===== src/rtl/sequential_signed_multiplier_if.sv =====
// sequential_signed_multiplier_if: request/response bundle for the sequential multiplier
interface sequential_signed_multiplier_if #(parameter int WORD_LENGTH = 16);
   logic                     Start;
   logic                     Signed_Mode;
   logic [WORD_LENGTH-1:0]   Multiplicand;
   logic [WORD_LENGTH-1:0]   Multiplier;
   logic                     busy;
   logic                     ready;
   logic [2*WORD_LENGTH-1:0] Product;
   modport master (output Start, Signed_Mode, Multiplicand, Multiplier, input busy, ready, Product);
   modport slave (input Start, Signed_Mode, Multiplicand, Multiplier, output busy, ready, Product);
endinterface


===== src/rtl/sequential_signed_multiplier.sv =====
// sequential_signed_multiplier: shift-add multiplier, one multiplier bit per clock, unsigned or two's complement
module sequential_signed_multiplier #(
   parameter int WORD_LENGTH = 16
) (
   input logic clk,
   input logic reset,
   sequential_signed_multiplier_if.slave io
);
   localparam int W  = WORD_LENGTH;
   localparam int CW = $clog2(W);
   localparam logic [CW-1:0] LAST = CW'(W - 1);
   typedef enum logic {IDLE, BUSY} state_t;
   state_t state_q, state_d;
   logic [CW-1:0] cnt_q, cnt_d;
   logic [W-1:0] mcand_q, mcand_d, mplier_q, mplier_d;
   logic signed_q, signed_d;
   logic [2*W:0] acc_q, acc_d;
   logic [2*W-1:0] product_q, product_d;
   logic ready_q, ready_d;
   logic [W:0] ext, addend, sum;
   logic [2*W:0] shifted;
   // Next state: latch request in IDLE, one add/subtract-and-shift per cycle in BUSY
   always_comb begin
      state_d   = state_q;
      cnt_d     = cnt_q;
      mcand_d   = mcand_q;
      mplier_d  = mplier_q;
      signed_d  = signed_q;
      acc_d     = acc_q;
      product_d = product_q;
      ready_d   = 1'b0;
      ext       = signed_q ? {mcand_q[W-1], mcand_q} : {1'b0, mcand_q};
      addend    = mplier_q[0] ? ((signed_q && cnt_q == LAST) ? -ext : ext) : '0;
      sum       = acc_q[2*W:W] + addend;
      shifted   = {signed_q ? sum[W] : 1'b0, sum, acc_q[W-1:1]};
      if (state_q == IDLE) begin
         if (io.Start) begin
            state_d  = BUSY;
            cnt_d    = '0;
            acc_d    = '0;
            mcand_d  = io.Multiplicand;
            mplier_d = io.Multiplier;
            signed_d = io.Signed_Mode;
         end
      end else begin
         acc_d    = shifted;
         mplier_d = mplier_q >> 1;
         cnt_d    = cnt_q + 1'b1;
         if (cnt_q == LAST) begin
            product_d = shifted[2*W-1:0];
            ready_d   = 1'b1;
            state_d   = IDLE;
            cnt_d     = '0;
         end
      end
   end
   // State registers; reset aborts any operation and clears the result
   always_ff @(posedge clk) begin
      if (reset) begin
         state_q   <= IDLE;
         cnt_q     <= '0;
         mcand_q   <= '0;
         mplier_q  <= '0;
         signed_q  <= 1'b0;
         acc_q     <= '0;
         product_q <= '0;
         ready_q   <= 1'b0;
      end else begin
         state_q   <= state_d;
         cnt_q     <= cnt_d;
         mcand_q   <= mcand_d;
         mplier_q  <= mplier_d;
         signed_q  <= signed_d;
         acc_q     <= acc_d;
         product_q <= product_d;
         ready_q   <= ready_d;
      end
   end
   assign io.busy    = state_q == BUSY;
   assign io.ready   = ready_q;
   assign io.Product = product_q;
endmodule


===== src/flat_wrapper.sv =====
// flat-port wrapper written by rule: the top's interface ports become plain ports
module sequential_signed_multiplier_flat 
#(
   parameter int WORD_LENGTH = 16
)
  (clk, reset, io_Start, io_Signed_Mode, io_Multiplicand, io_Multiplier, io_busy, io_ready, io_Product);
  sequential_signed_multiplier_if #(.WORD_LENGTH(WORD_LENGTH)) io_i ();
  input logic clk;
  input logic reset;
  input wire logic [$bits(io_i.Start)-1:0] io_Start;
  input wire logic [$bits(io_i.Signed_Mode)-1:0] io_Signed_Mode;
  input wire logic [$bits(io_i.Multiplicand)-1:0] io_Multiplicand;
  input wire logic [$bits(io_i.Multiplier)-1:0] io_Multiplier;
  output wire logic [$bits(io_i.busy)-1:0] io_busy;
  output wire logic [$bits(io_i.ready)-1:0] io_ready;
  output wire logic [$bits(io_i.Product)-1:0] io_Product;
  assign io_i.Start = io_Start;
  assign io_i.Signed_Mode = io_Signed_Mode;
  assign io_i.Multiplicand = io_Multiplicand;
  assign io_i.Multiplier = io_Multiplier;
  assign io_busy = io_i.busy;
  assign io_ready = io_i.ready;
  assign io_Product = io_i.Product;
  sequential_signed_multiplier #(.WORD_LENGTH(WORD_LENGTH)) u_core (.clk(clk), .reset(reset), .io(io_i));
endmodule

===== config.mk =====
export PLATFORM = ihp-sg13g2
export DESIGN_NAME = sequential_signed_multiplier_flat
export DESIGN_NICKNAME = d
export VERILOG_FILES = /design/src/rtl/sequential_signed_multiplier_if.sv /design/src/rtl/sequential_signed_multiplier.sv /design/src/flat_wrapper.sv
export SDC_FILE = /design/constraint.sdc
export NUM_CORES = 1
export LEC_CHECK = 0
export BUFFER_PORTS_ARGS = -buffer_cell sg13g2_buf_2
export CAP_MARGIN = 20
export CORE_MARGIN = 25
export CORE_UTILIZATION = 40
export DETAILED_ROUTE_END_ITERATION = 12
export GPL_ROUTABILITY_DRIVEN = 0
export GPL_TIMING_DRIVEN = 0
export SLEW_MARGIN = 5
export SYNTH_ARGS = -nofsm -noshare
export SYNTH_HDL_FRONTEND = slang
export SYNTH_SLANG_ARGS = --single-unit

===== constraint.sdc =====
create_clock -name clk -period 4.3 [get_ports clk]
set_input_delay 0.86 -clock clk [delete_from_list [all_inputs] [get_ports clk]]
set_output_delay 0.86 -clock clk [all_outputs]
set_load 0.02 [all_outputs]

* After elaboration in Yosys (flattened, before gate mapping)
Cells that the tools add are included.
** Storage, ports and cells
- Logic and storage cells :: 35
- Output and inout port bits :: 34
- Register bits :: 104
- Bits of input ports :: 36
** Cells by class
- Add/subtract/negate cells :: 3
- Equality and inequality tests :: 1
- Reductions and logical operators :: 6
- Muxes and demuxes :: 15
- Bitwise operators :: 1
** Operators by type and width (number)
- 33-bit 2-to-1 mux :: 2
- 17-bit 2-to-1 mux :: 3
- 15-bit 2-to-1 mux :: 2
- 17-bit adder :: 1
- 17-bit negator :: 1
- 4-bit 2-to-1 mux :: 3
- 1-bit 2-to-1 mux :: 5
- 4-bit by 1-bit adder with 4-bit output (second input constant) :: 1
- 4-bit equality test (second input constant) :: 1
- 2-bit AND reduction :: 2
- 2-bit OR reduction :: 2
- 2-bit nonzero test :: 1
- 1-bit logical AND :: 1
- 1-bit NOT :: 1

* Longest topological paths before layout
Gate-level depths: netlist of the first run.
- Depth after elaboration :: 7
- Gate-level depth with buffers :: 17
- Depth with buffers taken out :: 13

* Worst setup path before layout of the first run
Ideal clock, no wire load.
- Path kind :: register to register
- Start point :: register u_core.cnt_q[2]
- End point :: register u_core.product_q[31], in the netlist u_core.io.Product[31]
- Clock period less this slack :: 2.504 ns
- Data required time :: 4.172 ns
- Setup time :: 0.128 ns
- Arrival :: 2.376 ns
- Buffers on the path :: 4
- Setup slack :: 1.796 ns
- Cell stages (with the launch flop) :: 18
- Cell sequence :: dfrbpq_1 > buf_8 > and4_1 > buf_8 > nand2_2 > buf_4 > o21ai_1 > and4_1 > nand3b_1 > a21o_1 > a221oi_1 > o21ai_1 > a221oi_1 > o21ai_1 > buf_4 > a221oi_1 > mux2_1 > o21ai_1
** Between the ends
- Word-level cells in the longest chain between the ends :: 5
- Elaborated cells on any way between the ends :: 6
- Classes of those cells :: 1 x add/sub; 1 x eq/ne; 2 x mux; 2 x reduce/logical
** RTL lines
- from (decl) :: line sequential_signed_multiplier.sv:14 : logic [CW-1:0] cnt_q, cnt_d;
- from (signal assigned) :: line sequential_signed_multiplier.sv:70 : cnt_q <= cnt_d;
- 4-bit equality test (*) :: line sequential_signed_multiplier.sv:33, sequential_signed_multiplier.sv:49
- 1-bit logical AND :: line sequential_signed_multiplier.sv:33 : addend = mplier_q[0] ? ((signed_q && cnt_q == LAST) ? -ext : ext) : '0;
- 17-bit 2-to-1 mux (2 in a row) :: line sequential_signed_multiplier.sv:33
- 17-bit adder :: line sequential_signed_multiplier.sv:34 : sum = acc_q[2*W:W] + addend;
- to (signal assigned) :: line sequential_signed_multiplier.sv:75 : product_q <= product_d;
- to (decl) :: line sequential_signed_multiplier.sv:18 : logic [2*W-1:0] product_q, product_d;
Mark *: on every way between the ends. The rest lies on a longest branch, timed or not.
A chain may end at the register's enable or synchronous reset.

* Final worst setup path of the first run
Same ends and word-level chain as after synthesis.

==> results of run 1 <==
cell usage after synthesis, types with 5 or more instances:
library cell	count
nand2_1	118
a21oi_1	110
dfrbpq_1	103
nor2_1	99
buf_1	43
nor3_1	43
xnor2_1	39
inv_1	38
nand2b_1	28
o21ai_1	23
nand3_1	16
buf_8	11
nand3b_1	11
nand4_1	11
nor2b_1	8
a221oi_1	7
mux2_1	7
and2_1	6
a21o_1	5
a22oi_1	5
and4_1	5
buf_4	5
power groups by stage:
| stage | Sequential [µW] | Combinational [µW] | Clock, µW |
|---|---|---|---|
| after detailed placement | 1340 | 144 | 0 |
| after floorplan | 1340 | 94.6 | 0 |
| after global routing | 1330 | 164 | 911 |
| after CTS | 1330 | 145 | 876 |
| final | 1330 | 145 | 859 |
| after global placement | 1340 | 133 | 0 |
layer usage:
metal,vias to the layer above,GRT usage (%),wire length [µm]
Metal5,-,0,0
Metal4,0,0,900
Metal3,114,11.54,11320
Metal2,2411,16.63,11930
Metal1,3022,-,-
worst reg2reg max path: cells and delay by family, from the launching register on:
kind,cells,stage delay [ns]
AOI/OAI and AO/OA,10,1.58
buffers and inverters,6,0.84
DFF,1,0.18
muxes,1,0.24
and+or+nand+nor,2,0.41
per-stage QoR:
step	power [µW]	util [%]
after floorplan	1432	-
after global placement	1472	46.46
after detailed placement	1484	47.74
after CTS	2348	50.68
after global routing	2403	50.68
final	2331	50.68
worst min-delay path by stage:
stage | from | depth (start not counted) | end
after floorplan | u_core.acc_q[1] | 2 | u_core.io.Product[0]
after global placement | u_core.io.Product[20] | 2 | u_core.io.Product[20]
after global routing | u_core.io.Product[4] | 2 | u_core.io.Product[4]
after detailed placement | u_core.io.Product[4] | 2 | u_core.io.Product[4]
after CTS | u_core.acc_q[1] | 2 | u_core.io.Product[0]
final | u_core.io.Product[4] | 2 | u_core.io.Product[4]
sequential cells by signal, summed over array words and instances (netlist names):
| signal | flops |
|---|---|
| u_core.mplier_q | 16 |
| u_core.signed_q | 1 |
| u_core.io.Product | 32 |
| u_core.io.ready | 1 |
| u_core.mcand_q | 16 |
| u_core.acc_q | 32 |
| u_core.io.busy | 1 |
| u_core.cnt_q | 4 |
final cells by class:
| cell class | instances | area share [%] |
|---|---|---|
| timing repair buffer | 116 | 7.015 |
| clock inverter | 9 | 0.3560 |
| buffer | 60 | 5.011 |
| tie | 103 | 5.432 |
| clock buffer | 17 | 5.446 |
| inverter | 40 | 1.635 |
| multi-input combinational | 565 | 38.44 |
| sequential | 103 | 36.67 |
cell families after synthesis:
family	count (synthesis)	share of synthesized area, %
buf+inv	100	8.124
xor+xnor	42	5.416
mux	11	1.838
other cells	1	0.06448
simple gates	361	26.93
compound gates	151	12.80
flops	103	44.83
==> results.json, run 1 <==
{
  "cp.buffers_inverters": 6,
  "ys_seq_area_share_pct": 44.83,
  "whs_ns": 0.2915,
  "cpMaxStageDelayCell": "a221oi_1",
  "p_clk_share_pct": 36.8,
  "clk_path_buf_depth": 2,
  "skew_ns": 0.006615,
  "status": "finished with violations",
  "cts_resized": 0,
  "hold_viol_final": 0,
  "p_int_uw": 1939,
  "fin_tns_setup_ns": 0,
  "ctsHoldBuffers": 0,
  "rows": 43,
  "critical_path.startpoint": "u_core.cnt_q[2]",
  "sw_frac_of_total_pct": 16.78,
  "period_needed_ns": 3.380,
  "path_clk_slew_ns": 0.03,
  "yosysTopAreaCell": "dfrbpq_1",
  "core_um2": 27150,
  "track_usage_pct": 6.912,
  "powerDensity_nw_per_um2": 169.4,
  "via_per_inst": 5.476,
  "grt_pass1_wl_um": 37390,
  "r2r_cells": 19,
  "fin_crit_sh_pct": 78.61,
  "max_cap_viol_count": 0,
  "path_class": "reg2reg",
  "start_util_pct": 41.46,
  "yosysWarnings": 1,
  "setup_viol": 0,
  "p_switching_uw": 391.3,
  "crit_path_end_kind": "register",
  "ys.flop_type": "dfrbpq_1",
  "remaining_drc_errors": 0,
  "combPwrFrac_pct": 6.2,
  "n_antenna_cell": 0,
  "multiInputGateArea_um2": 5289,
  "drv_fanout": 1,
  "synth_top_area_share_pct": 44.83,
  "layout-drive-gt1-share_pct": 11.45,
  "cp_num_cells": 19,
  "final_max_slew_viol_count": 0,
  "antenna_found_initial": 0,
  "postPlaceCellArea_um2": 12960,
  "timing.final.ws_setup_ns": 0.9197,
  "crit_required_ns": 4.48,
  "ys_ff_latch": 103,
  "synthTopCellsByArea": "dfrbpq_1 45%, a21oi_1 8.9%, nand2_1 7.6%",
  "cp-start-kind": "register",
  "fillers": 1656,
  "r2r_start": "u_core.cnt_q[2]",
  "seqPwrFrac_pct": 56.9,
  "dpl.hpwl_um": 19760,
  "cpLargestDelayFamily": "compound AO/OA/AOI/OAI gates",
  "drt_iter0_drc": 239,
  "dp_slack_ns": 1.000,
  "grt_max_degree": 17,
  "min_path_type": "reg2reg",
  "crit_top_cell": "o21ai_1",
  "io_buffer_count": 68,
  "dp.cells": 987,
  "seq_area_um2": 5046,
  "grt_pass1_vias": 5571,
  "arrival_ns": 3.56,
  "synth.distinct_cells": 39,
  "wl_um": 24150,
  "syn_avg_cell_area_um2": 14.64,
  "die_area_um2": 47420,
  "die_h_um": 217.8,
  "tap_cells": 0,
  "stdcell_area_um2": 13760,
  "path_cells": "buf_8 > nand4_1 > nor2_2 > buf_4 > buf_1 > buf_4 > buf_1 > a21oi_1 > o21ai_1 > a21oi_1 > o21ai_1 > a21o_1 > o21ai_1 > a221oi_1 > o21ai_1 > buf_4 > a221oi_1 > mux2_1 > o21ai_1",
  "htreeDepth": 4,
  "ir_drop_mv": 3.262,
  "cts_root_buf": "buf_8",
  "reg2reg_slack_ns": 0.92,
  "globalRouteOverflowTotal": 0,
  "total_leakage_power_uw": 0.8901,
  "ant_nets": 0,
  "grt_setup_unrepaired": "false",
  "maxSlewHeadroom_pct": 84.90,
  "max_freq_ghz": 0.2958,
  "reg2reg_to": "u_core.io.Product[31]",
  "postCtsSetupBuffers": 0,
  "tritoncts": "done",
  "clock_sinks": 103,
  "violations": "fanout limit",
  "fin_cells": 1013,
  "dr.pass1.iters": 4,
  "critPathMaxStageDelay_ns": 0.34,
  "crit_end": "u_core.io.Product[31]",
  "vias": 5547,
  "final_nets": 1042,
  "pin_count": 70,
  "routedWlPerCell_um": 23.84,
  "final_cell_mix": "118 x nand2_1, 110 x a21oi_1, 103 x dfrbpq_1, 103 x tiehi, 99 x nor2_1",
  "syn_area_um2": 11260,
  "insertion_delay_ns": 0.30,
  "die_x_um": 217.8,
  "area_growth_pct": 22.24,
  "final_common_cell": "nand2_1",
  "syn_inst": 769,
  "critical_path_peak_fanout": 8,
  "cts_buffers": 17,
  "worst_pin_slew_ns": 0.3787
}
Note: power is estimated with default switching activity, not from simulation.
==> inputs of run 2 (changes only) <==
- ABC_AREA: not set -> 1
- clock period: 4.3 -> 2.93 ns (I/O delays scaled with it)
==> results.json, run 2 <==
{
  "synth_top_area_share_pct": 53.83,
  "ir_drop_mv": 4.705,
  "dp.cells": 816,
  "synth_common_cells": "103 x dfrbpq_1, 103 x nand2_1, 75 x inv_1",
  "die_x_um": 203.1,
  "dp_slack_ns": -0.02403,
  "skew_ns": 0.006763,
  "dpl.hpwl_um": 16150,
  "wl_um": 20050,
  "final_max_slew_viol_count": 0,
  "rows": 40,
  "period_needed_ns": 2.767,
  "r2r_cells": 27,
  "powerDensity_nw_per_um2": 282.6,
  "n_antenna_cell": 0,
  "yosysTopAreaCell": "dfrbpq_1",
  "r2r_start": "u_core.cnt_q[0]",
  "clk_path_buf_depth": 2,
  "violations": "fanout limit",
  "crit_path_end_kind": "register",
  "fin_util_pct": 51.58,
  "total_leakage_power_uw": 0.7520,
  "timing.final.ws_setup_ns": 0.1633,
  "hold_end": "u_core.io.Product[25]",
  "layout-drive-gt1-share_pct": 13.24,
  "syn_avg_cell_area_um2": 15.17,
  "via_per_inst": 5.372,
  "p_total_uw": 3364,
  "fin_cells": 861,
  "drt_iter0_drc": 249,
  "worst_pin_slew_ns": 0.4445,
  "min_path_type": "reg2reg",
  "syn_inst": 618,
  "insertion_delay_ns": 0.30,
  "hold_depth": 2,
  "path_class": "reg2reg",
  "fin_crit_sh_pct": 94.43,
  "track_usage_pct": 6.582,
  "ant_nets": 0,
  "drv_fanout": 1,
  "globalRouteOverflowTotal": 0,
  "ys.flop_type": "dfrbpq_1",
  "cts_buffers": 17,
  "ctsHoldBuffers": 0,
  "worstHoldStart": "u_core.io.Product[25]",
  "max_cap_viol_count": 0,
  "status": "finished with violations",
  "clock_sinks": 103,
  "synth.distinct_cells": 29,
  "core_um2": 23080,
  "setup_viol": 0,
  "die_area_um2": 41250,
  "crit_required_ns": 3.11,
  "critical_path.startpoint": "u_core.cnt_q[0]",
  "ys_ff_latch": 103,
  "final_nets": 890,
  "io_buffer_count": 68,
  "critical_path_peak_fanout": 4,
  "path_clk_slew_ns": 0.03,
  "ys_seq_area_share_pct": 53.83,
  "max_freq_ghz": 0.3614,
  "pin_count": 70,
  "synthTopCellsByArea": "dfrbpq_1 54%, nand2_1 8.0%, o21ai_1 7.2%",
  "grt_max_degree": 17,
  "grt_pass1_wl_um": 31010,
  "syn_area_um2": 9375,
  "die_h_um": 203.1,
  "hold_viol_final": 0,
  "tritoncts": "done",
  "arrival_ns": 2.94,
  "tap_cells": 0,
  "remaining_drc_errors": 0,
  "grt_pass1_vias": 4640,
  "dr.pass1.iters": 4,
  "routedWlPerCell_um": 23.28,
  "maxSlewHeadroom_pct": 82.27,
  "reg2reg_to": "u_core.acc_q[32]",
  "area_growth_pct": 26.98,
  "fin_tns_setup_ns": 0,
  "reg2reg_slack_ns": 0.16,
  "final_common_cell": "tiehi",
  "cp-start-kind": "register",
  "htreeDepth": 4,
  "cts_root_buf": "buf_8",
  "yosysWarnings": 1,
  "start_util_pct": 40.62,
  "vias": 4625,
  "final_cell_mix": "103 x tiehi, 102 x nand2_1, 100 x dfrbpq_1, 84 x inv_1, 74 x o21ai_1",
  "antenna_found_initial": 0
}
==> run 2: cell count changes in the layout (fill, tap and decap cells not counted), sizes merged, moves of 11 or more <==
cell	previous run	this run
xnor2	39	11
nor3	45	7
nand2b	28	10
a22oi	5	21
o21ai	23	74
nor2	101	47
nand3b	11	0
a21oi	111	68
buf	193	162
mux2	11	0
inv	49	85
==> run 2: worst max path at each step <==
stage / endpoint / slack [ns] / cells past startpoint
after detailed placement: u_core.acc_q[30] / -0.02 / 27
after global placement: u_core.acc_q[30] / 0.25 / 26
final: u_core.acc_q[32] / 0.16 / 27
after CTS: u_core.acc_q[30] / 0.0009 / 27
after global routing: u_core.io.Product[31] / -0.03 / 27
after floorplan: u_core.acc_q[32] / 0.66 / 27
==> run 2: area by class of cell <==
class,count,area [µm²]
buffer,30,235.9
clock buffer,17,749.3
multi-input combinational,408,3678
tie,103,747.5
inverter,76,415.5
clock inverter,9,48.99
timing repair buffer,115,978.0
fill,1365,11170
sequential,103,5051
==> run 2: cells by family (layout without fill, tap and decap cells) <==
group                     after synthesis  in the layout  synth area share, %
AOI/OAI and AO/OA                     172            172                17.74
DFF                                   103            103                53.83
and+or+nand+nor                       220            220                18.93
other                                   1            103              0.07742
buffers and inverters                 106            247                6.949
xor gates and xnor gates               16             16                2.477
==> run 2: critical path: stages (launching register included) <==
cell and delay [ns]:
dfrbpq_2 0.19, nand2_2 0.07, nor3_2 0.12, buf_2 0.13, nand3_1 0.08, nand2_1 0.05
nor2b_2 0.13, nor2b_2 0.05, o21ai_1 0.16, nand2_2 0.10, nand2_2 0.04, nand3_1 0.13
nand2_2 0.06, nand3_1 0.16, nand2_2 0.08, nand3_1 0.11, nand2_2 0.05, nand3_1 0.15
nand2_2 0.06, nand3_1 0.11, buf_1 0.10, nand2_2 0.03, nand3_1 0.10, nand2_2 0.06
nand3_1 0.09, nand2_2 0.07, nand3_1 0.08, a21oi_1 0.07
==> run 2: report_power, final <==
part | internal (µW) | switching (µW)
clock | 827 | 420
combinational | 49.5 | 110
sequential | 1940 | 13.3
total | 2820 | 543
==> run 2: per-layer routing <==
layer	wire length [µm]	global-route usage (%)	part of all wire, %
Metal5	51	0	0.25
Metal4	656	0	3.3
Metal3	8370	10.05	42
Metal2	10970	17.04	55
==> run 2: stage by stage <==
step | area, µm² | hold slack [ns]
after floorplan | 10120 | 0.2775
after global placement | 10730 | 0.2800
after detailed placement | 10940 | 0.2854
after CTS | 11740 | 0.2940
after global routing | 11900 | 0.3059
final | 11900 | 0.2925
==> run 2: repair_timing <==
item | 4_1_cts | 5_1_grt
setup buffers | 1 | 18
endpoints found under the setup margin | 5 | 9
pin swaps | 2 | 9
cloned | 0 | 0
gates resized for setup | 0 | 10
